## src/rtl/irq_controller.sv

```systemverilog
// irq_controller: synchronises, latches and masks NSRC interrupt lines and presents one vector at a time to the CPU.
// Build option IRQCTL_EDGE_EN: PEND latched on rising edges (W1C + ack clear); otherwise PEND follows the synchronised lines.
//   state | meaning
//   IDLE  | no request outstanding, looking for a winner
//   REQ   | IRQ high, vector held, waiting for IRQAck
//   INSVC | handler running, waiting for an EOI write
module irq_controller #(
    parameter int          NSRC       = 8,
    parameter logic [13:0] BASE_ADDR  = 14'h3F00,
    parameter int          VEC_STRIDE = 4,
    parameter logic [11:0] VEC_RESET  = 12'h010
) (
    input  logic            clk,
    input  logic            rst,
    input  logic [NSRC-1:0] src,
    input  logic [13:0]     dataAddress,
    input  logic [31:0]     dataOut,
    input  logic            dataWrEn,
    output logic [31:0]     regRdData,
    output logic            regHit,
    output logic            IRQ,
    output logic [11:0]     IRQn,
    input  logic            IRQAck,
    output logic [3:0]      inService,
    output logic            busy
);
    typedef enum logic [1:0] {S_IDLE, S_REQ, S_INSVC} state_t;

    state_t          state;
    logic [NSRC-1:0] sync1, sync2, mask, pend;
    logic [11:0]     vbase, vec;
    logic [13:0]     off;
    logic            wr_mask, wr_pend, wr_eoi, wr_vbase;
    logic            win_any;
    logic [3:0]      win_idx;
    logic            unused_ok;

    assign off      = dataAddress - BASE_ADDR;
    assign regHit   = (off[13:2] == 12'd0);
    assign wr_mask  = dataWrEn && regHit && (off[1:0] == 2'd0);
    assign wr_pend  = dataWrEn && regHit && (off[1:0] == 2'd1);
    assign wr_eoi   = dataWrEn && regHit && (off[1:0] == 2'd2);
    assign wr_vbase = dataWrEn && regHit && (off[1:0] == 2'd3);

    always_ff @(posedge clk or posedge rst) begin
        if (rst) begin
            sync1 <= '0;
            sync2 <= '0;
        end else begin
            sync1 <= src;
            sync2 <= sync1;
        end
    end

`ifdef IRQCTL_EDGE_EN
    logic [NSRC-1:0] sync3, pend_clr, ack_clr;

    assign pend_clr  = wr_pend ? dataOut[NSRC-1:0] : '0;
    assign unused_ok = &{1'b0, dataOut};

    always_comb begin
        ack_clr = '0;
        for (int i = 0; i < NSRC; i++)
            ack_clr[i] = (state == S_REQ) && IRQAck && (inService == 4'(i));
    end

    // A new edge beats a W1C on the same bit; the ack clear beats both.
    always_ff @(posedge clk or posedge rst) begin
        if (rst) begin
            sync3 <= '0;
            pend  <= '0;
        end else begin
            sync3 <= sync2;
            pend  <= ((pend & ~pend_clr) | (sync2 & ~sync3)) & ~ack_clr;
        end
    end
`else
    assign pend      = sync2;
    assign unused_ok = &{1'b0, dataOut, wr_pend};
`endif

    always_ff @(posedge clk or posedge rst) begin
        if (rst) begin
            mask  <= '0;
            vbase <= VEC_RESET;
        end else begin
            if (wr_mask)
                mask <= dataOut[NSRC-1:0];
            if (wr_vbase)
                vbase <= dataOut[11:0];
        end
    end

    always_comb begin
        win_any = 1'b0;
        win_idx = '0;
        for (int i = NSRC - 1; i >= 0; i--) begin
            if (pend[i] && mask[i]) begin
                win_any = 1'b1;
                win_idx = 4'(i);
            end
        end
    end

    assign vec = vbase + 12'(win_idx) * 12'(VEC_STRIDE);

    always_comb begin
        regRdData = '0;
        if (regHit) begin
            case (off[1:0])
                2'd0:    regRdData[NSRC-1:0] = mask;
                2'd1:    regRdData[NSRC-1:0] = pend;
                2'd3:    regRdData[11:0]     = vbase;
                default: regRdData           = '0;
            endcase
        end
    end

    always_ff @(posedge clk or posedge rst) begin
        if (rst) begin
            state     <= S_IDLE;
            IRQ       <= 1'b0;
            IRQn      <= '0;
            inService <= '0;
        end else begin
            case (state)
                S_IDLE: begin
                    if (win_any) begin
                        state     <= S_REQ;
                        IRQ       <= 1'b1;
                        IRQn      <= vec;
                        inService <= win_idx;
                    end
                end
                S_REQ: begin
                    if (IRQAck) begin
                        IRQ   <= 1'b0;
                        state <= S_INSVC;
                    end
                end
                S_INSVC: begin
                    if (wr_eoi)
                        state <= S_IDLE;
                end
                default: state <= S_IDLE;
            endcase
        end
    end

    assign busy = (state != S_IDLE);

endmodule

```

## config.mk

```make
export PLATFORM = ihp-sg13g2
export DESIGN_NAME = irq_controller
export DESIGN_NICKNAME = d
export VERILOG_FILES = /design/src/rtl/irq_controller.sv
export SDC_FILE = /design/constraint.sdc
export NUM_CORES = 1
export LEC_CHECK = 0
export ABC_AREA = 1
export BUFFER_PORTS_ARGS = -buffer_cell sg13g2_buf_4
export CORE_UTILIZATION = 45
export DETAILED_ROUTE_END_ITERATION = 8
export GPL_ROUTABILITY_DRIVEN = 0
export PLACE_DENSITY = 0.89
export SETUP_SLACK_MARGIN = 0.1
export SLEW_MARGIN = 20
export SYNTH_ARGS = -nofsm -noshare
export SYNTH_HDL_FRONTEND = slang
export SYNTH_SLANG_ARGS = --single-unit
```

## constraint.sdc

```tcl
create_clock -name clk -period 1.27 [get_ports clk]
set_input_delay 0.127 -clock clk [delete_from_list [all_inputs] [get_ports clk]]
set_output_delay 0.127 -clock clk [all_outputs]
set_load 0.03 [all_outputs]
```

==> flow_summary.json, run 1 <==
{
  "wl_per_cell_um": 23.97,
  "routedLengthmetal2_um": 5986,
  "track_usage": 0.07888,
  "antenna_found_initial": 0,
  "syn_inst": 269,
  "worstHoldPathType": "in2reg",
  "required_ns": 1.40,
  "drive_gt1_frac": 0.3379,
  "p_sw_w": 0.0005232,
  "outcome": "complete, but fails checks",
  "syn_area_um2": 4583,
  "syn_avg_cell_area_um2": 17.04,
  "rsz0062_at_grt": "yes",
  "endpoint_kind": "flop",
  "drv_cap": 0,
  "p_comb_frac": 0.077,
  "cts_tree": "built",
  "cts_buffers": 9,
  "start_kind": "flop",
  "tns_ns": -2.775,
  "insertedDiodeCount": 0,
  "finalSetupViolCount": 9,
  "r2r.worst_path.cells": 16,
  "placed_cells": 386,
  "worst_slack_ns": -0.3605,
  "multi_input_area_um2": 1689,
  "crit_fanout": 3,
  "clock-sinks": 54,
  "synth-seq-cells": 54,
  "clk_latency_ns": 0.24,
  "max_freq_ghz": 0.6133,
  "nFillCells": 460,
  "antenna_left": 0,
  "violations": "setup timing",
  "design.die.area_um2": 18470,
  "seq_power_share": 0.715,
  "htree_levels": 3,
  "hold_end": "vbase[4]",
  "yosysUniqueCellTypes": 26,
  "fp-row-count": 26,
  "place_hpwl_um": 7974,
  "whs_path_depth": 2,
  "switching_share": 0.1595,
  "r2r-start": "mask[5]",
  "tightest_slew_ns": 0.2342,
  "slew_viol_final": 0,
  "first_pass_iters": 4,
  "n_tap_cell": 0,
  "route.detailed.vias_per_inst": 5.397,
  "initial_core_util": 0.4649,
  "drv_fanout": 0,
  "p_int_w": 0.002756,
  "final_nets": 491,
  "io_pins": 109,
  "p_per_area_nw_per_um2": 496.3,
  "worst-endpoint-arrival_ns": 1.76,
  "p_leak_nw": 255.6,
  "drtIter0Drc": 117,
  "wl_metal4_um": 519,
  "seq_area_frac_synth": 0.5772,
  "worstHoldStart": "dataOut[4]",
  "drc_errors": 0,
  "grt.overflow.total": 0,
  "dr_total_vias": 2364,
  "ctsRootBufferMaster": "buf_4",
  "reg2reg_to": "IRQn[10]",
  "wl_metal3_um": 3994,
  "fin_skew_ns": 0.006238,
  "grt_pass1_wl_um": 15850,
  "slew_headroom": 0.9066,
  "clockBufferDepth": 2,
  "final-seq-area_um2": 2660,
  "grt_max_degree": 9,
  "wl_um": 10500,
  "p_clk_frac": 0.209,
  "yosys_warnings": 1,
  "vdd_drop_max_uv": 5830,
  "clk_pin_slew_ns": 0.05,
  "critical_path_class": "reg2reg",
  "die_h_um": 135.9,
  "core_area_um2": 9859,
  "fin_crit_ns": 1.631,
  "fin_cells": 438,
  "hold_viol": 0,
  "period_share": 1.284,
  "port_buffers": 67,
  "reg2reg_setup_slack_ns": -0.36,
  "grt_pass1_vias": 2385,
  "dpl_worst_slack_ns": -0.2787,
  "die_x_um": 135.9,
  "area_delta_synth_final_pct": 44.18
}
==> Yosys cell counts (all sizes together) <==
master	instances	share of area
nor3	5	0.011
mux2	8	0.032
nand2	52	0.093
and3	1	0.0028
xor2	1	0.0032
nor2b	8	0.016
a221oi	6	0.019
nor2	19	0.030
tielo	1	0.0016
buf	27	0.046
a22oi	2	0.0047
nand4	2	0.0048
dfrbpq	54	0.58
nand3	8	0.016
nand2b	6	0.012
o21ai	20	0.040
inv	24	0.029
a21oi	15	0.031
xnor2	7	0.022
or4	1	0.0032
nand3b	2	0.0055
==> critical path, cell delays in order, from the launching register on <==
cell and delay (ns):
dfrbpq_2 0.20, nand2_2 0.05, nand2_2 0.05, nand2b_1 0.10, nand2_2 0.04, nand2_2 0.06, xnor2_1 0.12, nand3_1 0.14
nand2_2 0.06, buf_1 0.08, nand2_2 0.05, nand2_2 0.04, nand4_1 0.13, nor3_2 0.14, buf_2 0.12, xnor2_1 0.09
a21oi_1 0.06
==> cells in the final DEF, fill, tap and decap left out, types with 2 or more instances in the layout <==
cell,instances
a221oi_1,6
dlygate4sd3_1,8
nor2_2,7
dfrbpq_2,8
o21ai_1,20
buf_2,18
nand2b_1,6
dfrbpq_1,46
inv_2,3
nor3_2,4
buf_4,77
xnor2_1,7
nor2b_1,7
a21oi_2,5
nand3b_1,2
nand3_1,8
a22oi_1,2
tielo,21
nand2_2,22
nor2_1,12
nand2_1,30
buf_1,69
mux2_1,7
buf_8,2
nand4_1,2
inv_1,23
a21oi_1,10
==> layout make-up <==
type,instances,share of cell area
sequential,54,0.4025
timing repair buffer,160,0.2713
multi-input combinational,163,0.2556
clock buffer,14,0.02526
tie,21,0.02306
inverter,24,0.02059
clock inverter,2,0.001647
==> cells by family (layout without fill, tap and decap cells) <==
group           count (synthesis)  in the layout  share of synthesized area
other cells                     1             21                   0.001584
simple gates                  104            104                     0.1948
xor+xnor                        8              8                    0.02534
flops                          54             54                     0.5772
compound gates                 43             43                    0.09421
buf+inv                        51            200                    0.07482
mux                             8              8                    0.03207
==> power groups by stage <==
stage	registers, W	clock network (W)	logic, W
floorplan	0.00238	0	0.000110
global placement	0.00237	0	0.000226
detailed placement	0.00237	0	0.000231
CTS	0.00234	0.000701	0.000248
global route	0.00234	0.000763	0.000271
finish	0.00234	0.000684	0.000252
==> sequential cells by signal, summed over array words and instances (netlist names) <==
name,cells
pend,8
IRQn,12
state,2
inService,3
vbase,12
sync1,8
mask,8
IRQ,1
==> how the worst max path moves through the flow <==
| stage | startpoint | end | slack, ns |
|---|---|---|---|
| 2_1_floorplan | pend[7] | IRQn[11] | -0.12 |
| 3_3_place_gp | pend[5] | IRQn[11] | -0.14 |
| 3_5_place_dp | pend[7] | IRQn[11] | -0.28 |
| 4_1_cts | mask[5] | IRQn[9] | -0.22 |
| 5_1_grt | pend[4] | IRQn[9] | -0.45 |
| 6_report | mask[5] | IRQn[10] | -0.36 |
==> through the flow <==
stage | utilization | total power, W | area, µm² | hold slack (ns)
4_1_cts | 0.6594 | 0.003291 | 6501 | 0.03555
6_report | 0.6702 | 0.003280 | 6608 | 0.04809
3_5_place_dp | 0.6078 | 0.002604 | 5993 | 0.1842
3_3_place_gp | 0.6078 | 0.002596 | 5993 | 0.1840
2_1_floorplan | - | 0.002495 | 4799 | 0.1592
5_1_grt | 0.6702 | 0.003377 | 6608 | 0.03505
==> routing by layer <==
layer | share of wire | global-route usage
Metal4 | 0.049 | 0.007926
Metal2 | 0.57 | 0.2148
Metal3 | 0.38 | 0.1069
Metal5 | 0 | 0
==> what timing repair did <==
action,CTS,global route
setup endpoints to repair,7,17
resized for setup,9,22
pin swaps,4,7
hold endpoints to repair,8,0
setup buffers,24,4
hold buffers,8,0
(Power assumes the default switching activity.)
==> run 2: changes to the inputs <==
Settings changed: BUFFER_PORTS_ARGS -buffer_cell sg13g2_buf_4 to -buffer_cell sg13g2_buf_2, PLACE_DENSITY 0.89 to 0.87.
==> flow_summary.json, run 2 (same netlist as run 1, synthesis figures left out) <==
{
  "endpoint_kind": "flop",
  "first_pass_iters": 4,
  "clockBufferDepth": 2,
  "grt.overflow.total": 0,
  "drv_cap": 0,
  "fin_skew_ns": 0.006717,
  "p_per_area_nw_per_um2": 509.1,
  "max_freq_ghz": 0.5627,
  "worst_slack_ns": -0.5071,
  "cp.buffers_inverters": 8,
  "period_share": 1.399,
  "tightest_slew_ns": 0.2305,
  "drtIter0Drc": 150,
  "nFillCells": 478,
  "final_nets": 510,
  "drc_errors": 0,
  "rsz0062_at_grt": "yes",
  "drv_fanout": 0,
  "n_tap_cell": 0,
  "slew_headroom": 0.9081,
  "slew_viol_final": 0,
  "htree_levels": 3,
  "cts_tree": "built",
  "die_h_um": 135.9,
  "critical_path_class": "reg2reg",
  "crit_chain": "nand2_2 -> nand2_2 -> nand2b_1 -> nand2_2 -> nand2_2 -> xnor2_1 -> nand3_1 -> nand2_2 -> buf_2 -> buf_2 -> buf_2 -> buf_1 -> buf_2 -> buf_1 -> buf_1 -> buf_1 -> xnor2_1 -> a21oi_1",
  "crit_fanout": 2,
  "dr_total_vias": 2453,
  "finalSetupViolCount": 12,
  "hold_viol": 0,
  "violations": "setup timing",
  "cpPeakStageDelay_ns": 0.20,
  "tns_ns": -4.236,
  "cts_buffers": 9,
  "top_regs": "IRQn: 12 flops, vbase: 12 flops",
  "route.detailed.vias_per_inst": 5.368,
  "core_area_um2": 9859,
  "grt_use_metal2": 0.2184,
  "critical_path.slowest_cell": "dfrbpq_1",
  "worstHoldPathType": "in2reg",
  "track_usage": 0.08055,
  "antenna_found_initial": 0,
  "clk_pin_slew_ns": 0.05,
  "dpl-instance-area_um2": 5630,
  "initial_core_util": 0.4649,
  "path_common_cell": "nand2_2",
  "worst-endpoint-arrival_ns": 1.90,
  "io_pins": 109,
  "mostFrequentLayoutCells": "buf_2, buf_1, dfrbpq_1, nand2_1, nand2_2",
  "drive_gt1_frac": 0.3457,
  "wl_um": 10990,
  "metal3_usage": 0.1112,
  "use_metal4": 0.006392,
  "fin_area_um2": 6389,
  "final_util": 0.6480,
  "die_x_um": 135.9,
  "grt_max_degree": 9,
  "wl_per_cell_um": 24.05,
  "ctsRootBufferMaster": "buf_4",
  "fin_crit_ns": 1.777,
  "vdd_drop_max_uv": 4988,
  "outcome": "complete, but fails checks",
  "start_kind": "flop",
  "grt_pass1_wl_um": 16250,
  "busiest_layer": "Metal2",
  "final_common_cell": "buf_2",
  "port_buffers": 67,
  "design.die.area_um2": 18470,
  "cp_top_family": "buffers and inverters",
  "fp-row-count": 26,
  "insertedDiodeCount": 0,
  "area_delta_synth_final_pct": 39.39,
  "grt_pass1_vias": 2482,
  "place_hpwl_um": 7717,
  "clock-sinks": 54,
  "dpl_worst_slack_ns": -0.2823,
  "p_leak_nw": 262.6,
  "clk_latency_ns": 0.23,
  "required_ns": 1.39,
  "antenna_left": 0
}
==> run 2: cell count changes in the layout (fill, tap and decap cells not counted), moves of 2 or more <==
cell   previous run  this run
buf_4            77        12
buf_1            69        83
buf_2            18        90
buf_8             2         0
==> run 2: worst register-to-register path, stage by stage, from the launching register on <==
cell	delay, ns
dfrbpq_1	0.20
nand2_2	0.05
nand2_2	0.05
nand2b_1	0.10
nand2_2	0.05
nand2_2	0.06
xnor2_1	0.11
nand3_1	0.18
nand2_2	0.10
buf_2	0.09
buf_2	0.08
buf_2	0.07
buf_1	0.07
buf_2	0.08
buf_1	0.08
buf_1	0.07
buf_1	0.07
xnor2_1	0.08
a21oi_1	0.07
==> run 2: worst paths after layout <==
path                            startpoint       end  slack [ns]  depth (start not counted)
worst max-delay path               mask[4]   IRQn[4]       -0.51                         18
worst min-delay path            dataOut[4]  vbase[4]        0.05                          2
worst max register to register     mask[4]   IRQn[4]       -0.51                         18
worst min register to register    sync1[2]   pend[2]        0.20                          0
max in group asynchronous              rst   mask[5]        0.68                          4
min in group asynchronous              rst  sync1[0]        0.16                          2
==> run 2: layout make-up <==
type                       count  area, µm²  share of cell area
tie                           21      152.4             0.02386
clock inverter                 2      10.89            0.001704
multi-input combinational    163       1702              0.2664
inverter                      24      137.9             0.02158
timing repair buffer         179       1557              0.2437
clock buffer                  14      166.9             0.02613
sequential                    54       2662              0.4166
==> run 2: metrics by stage <==
| stage | instances | hold slack, ns | power (W) |
|---|---|---|---|
| global route | 457 | 0.03730 | 0.003343 |
| CTS | 453 | 0.03396 | 0.003256 |
| finish | 457 | 0.05186 | 0.003252 |
| floorplan | 289 | 0.1592 | 0.002495 |
| global placement | 386 | 0.1841 | 0.002562 |
| detailed placement | 386 | 0.1845 | 0.002570 |
==> run 2: metal layers <==
layer,part of all wire,routed length (µm)
Metal2,0.54,5990
Metal3,0.37,4043
Metal4,0.083,914
Metal5,0.0039,43
==> run 2: timing repair <==
| item | CTS | global route |
|---|---|---|
| setup buffers | 43 | 4 |
| setup endpoints to repair | 10 | 18 |
| cloned | 0 | 0 |
| gates resized for setup | 9 | 33 |
| endpoints found under the hold margin | 8 | 0 |
| pin swaps | 8 | 11 |
| hold buffers | 8 | 0 |
==> run 2: power breakdown <==
part	switching [W]	internal, W
Combinational	0.000137	0.0000841
Sequential	0.0000147	0.00233
Clock	0.000376	0.000311
==> run 3: changes to the inputs <==
Settings changed: ABC_AREA 1 to not set, CORE_UTILIZATION 45 to 46, CTS_BUF_LIST set to sg13g2_buf_2 sg13g2_buf_4 sg13g2_buf_8, PLACE_DENSITY 0.87 to 0.88.
==> flow_summary.json, run 3 <==
{
  "seq_area_frac_synth": 0.5517,
  "syn_inst": 263,
  "slew_headroom": 0.9040,
  "grt_max_degree": 9,
  "final-seq-area_um2": 2664,
  "drtIter0Drc": 163,
  "clk_latency_ns": 0.23,
  "slew_viol_final": 0,
  "metal3_usage": 0.09258,
  "power_w": 0.003373,
  "ys_top_cells_by_count": "dfrbpq_1, mux2_1, buf_1",
  "dpl-instance-area_um2": 5659,
  "endpoint_kind": "flop",
  "synth-seq-cells": 54,
  "design.die.area_um2": 18800,
  "yosys_warnings": 1,
  "p_int_w": 0.002813,
  "required_ns": 1.38,
  "grt_use_metal2": 0.2015,
  "wl_um": 9842,
  "busiest_layer": "Metal2",
  "multi_input_area_um2": 1876,
  "antenna_found_initial": 0,
  "io_pins": 109,
  "dr_total_vias": 2219,
  "die_h_um": 137.1,
  "fin_cells": 398,
  "max_freq_ghz": 0.7320,
  "yosysTopAreaCell": "dfrbpq_1",
  "ctsRootBufferMaster": "buf_4",
  "die_x_um": 137.1,
  "track_usage": 0.07069,
  "mostFrequentLayoutCells": "buf_2, dfrbpq_1, buf_1, mux2_1, tielo",
  "wl_per_cell_um": 24.73,
  "place_hpwl_um": 7756,
  "clockBufferDepth": 2,
  "outcome": "complete, but fails checks",
  "p_comb_frac": 0.086,
  "ys_top_cells_by_area": "dfrbpq_1, mux2_1, buf_1, o21ai_1, nand2_1",
  "drv_cap": 0,
  "fp-row-count": 26,
  "drive_gt1_frac": 0.3166,
  "first_pass_iters": 4,
  "clock-sinks": 54,
  "p_sw_w": 0.0005598,
  "syn_area_um2": 4795,
  "rsz0062_at_grt": "yes",
  "finalSetupViolCount": 8,
  "fin_area_um2": 6269,
  "area_delta_synth_final_pct": 30.72,
  "htree_levels": 3,
  "violations": "setup timing",
  "syn_avg_cell_area_um2": 18.23,
  "cts_tree": "built",
  "nFillCells": 482,
  "seq_power_share": 0.708,
  "worst_slack_ns": -0.09619,
  "drv_fanout": 0,
  "worstHoldPathType": "in2reg",
  "vdd_drop_max_uv": 4028,
  "crit_fanout": 7,
  "final_common_cell": "buf_2",
  "worst-endpoint-arrival_ns": 1.47,
  "port_buffers": 67,
  "tightest_slew_ns": 0.2407,
  "use_metal4": 0.003428,
  "initial_core_util": 0.4795,
  "period_share": 1.076,
  "final_nets": 451,
  "fin_skew_ns": 0.005636,
  "tns_ns": -0.6022,
  "n_tap_cell": 0,
  "cts_buffers": 9,
  "yosysUniqueCellTypes": 29,
  "critical_path_class": "reg2reg",
  "synth_ff_type": "dfrbpq_1",
  "hold_viol": 0,
  "start_kind": "flop",
  "p_leak_nw": 281.1,
  "antenna_left": 0,
  "grt_pass1_vias": 2233,
  "route.detailed.vias_per_inst": 5.575,
  "switching_share": 0.1659,
  "clk_pin_slew_ns": 0.05,
  "fin_crit_ns": 1.366,
  "p_clk_frac": 0.206,
  "placed_cells": 358,
  "core_area_um2": 10000,
  "grt_pass1_wl_um": 14980,
  "top_regs": "IRQn: 12 flops, vbase: 12 flops",
  "synth_top_cell_area_share": 0.5517,
  "drc_errors": 0,
  "grt.overflow.total": 0,
  "p_per_area_nw_per_um2": 538.1,
  "synth_most_common_cell": "dfrbpq_1",
  "insertedDiodeCount": 0
}
-- run 3: power groups by stage --
| stage | Combinational (W) | Clock (W) | Sequential [W] |
|---|---|---|---|
| 3_5_place_dp | 0.000266 | 0 | 0.00242 |
| 2_1_floorplan | 0.000153 | 0 | 0.00243 |
| 6_report | 0.000289 | 0.000696 | 0.00239 |
| 3_3_place_gp | 0.000255 | 0 | 0.00241 |
| 5_1_grt | 0.000313 | 0.000774 | 0.00239 |
| 4_1_cts | 0.000287 | 0.000712 | 0.00239 |
-- run 3: logic make-up after synthesis --
| kind of cell | synth area share |
|---|---|
| compound gates | 0.08995 |
| simple gates | 0.1661 |
| other cells | 0.001514 |
| buf+inv | 0.06584 |
| mux | 0.1097 |
| flops | 0.5517 |
| xor+xnor | 0.01514 |
-- run 3: final timing paths --
check	startpoint	endpoint	slack, ns	cells past startpoint
max	pend[2]	IRQn[8]	-0.1	8
min	dataOut[4]	vbase[4]	0.05	2
max reg2reg	pend[2]	IRQn[8]	-0.1	8
min reg2reg	sync1[3]	pend[3]	0.19	0
max in group asynchronous	rst	vbase[8]	0.71	4
min in group asynchronous	rst	pend[6]	0.10	2
-- run 3: timing repair --
item | 4_1_cts | 5_1_grt
setup buffers | 10 | 6
pin swaps | 18 | 15
endpoints found under the setup margin | 12 | 25
hold buffers | 8 | 0
hold endpoints to repair | 8 | 0
gates resized for setup | 27 | 15
-- run 3: metrics by stage --
step / util / hold WS [ns] / setup WS (ns)
after global routing: 0.6268 / 0.03301 / -0.2080
after floorplan: - / 0.1592 / 0.07694
after global placement: 0.5659 / 0.1844 / 0.04029
after detailed placement: 0.5659 / 0.1842 / -0.03910
after CTS: 0.6167 / 0.03842 / -0.02476
final: 0.6268 / 0.05055 / -0.09619
-- run 3: cell type report --
type,count,share of cell area
flip-flops and latches,54,0.4249
multi-input cells,164,0.2993
repair buffers,128,0.2064
clock buffers,14,0.02808
tie cells,21,0.02431
inverters,15,0.01534
clock inverters,2,0.001737
-- run 3: critical path: stages, from the launching register on --
cell      delay, ns
dfrbpq_2       0.20
a22oi_1        0.15
inv_1          0.06
o21ai_1        0.20
o21ai_1        0.12
o21ai_1        0.18
buf_4          0.16
or4_1          0.08
nand3_1        0.07
-- run 3: routing by layer --
layer	vias up	part of all wire	routed length, µm
Metal3	90	0.36	3545
Metal1	1177	-	-
Metal2	952	0.58	5689
Metal5	-	0	0
Metal4	0	0.062	607
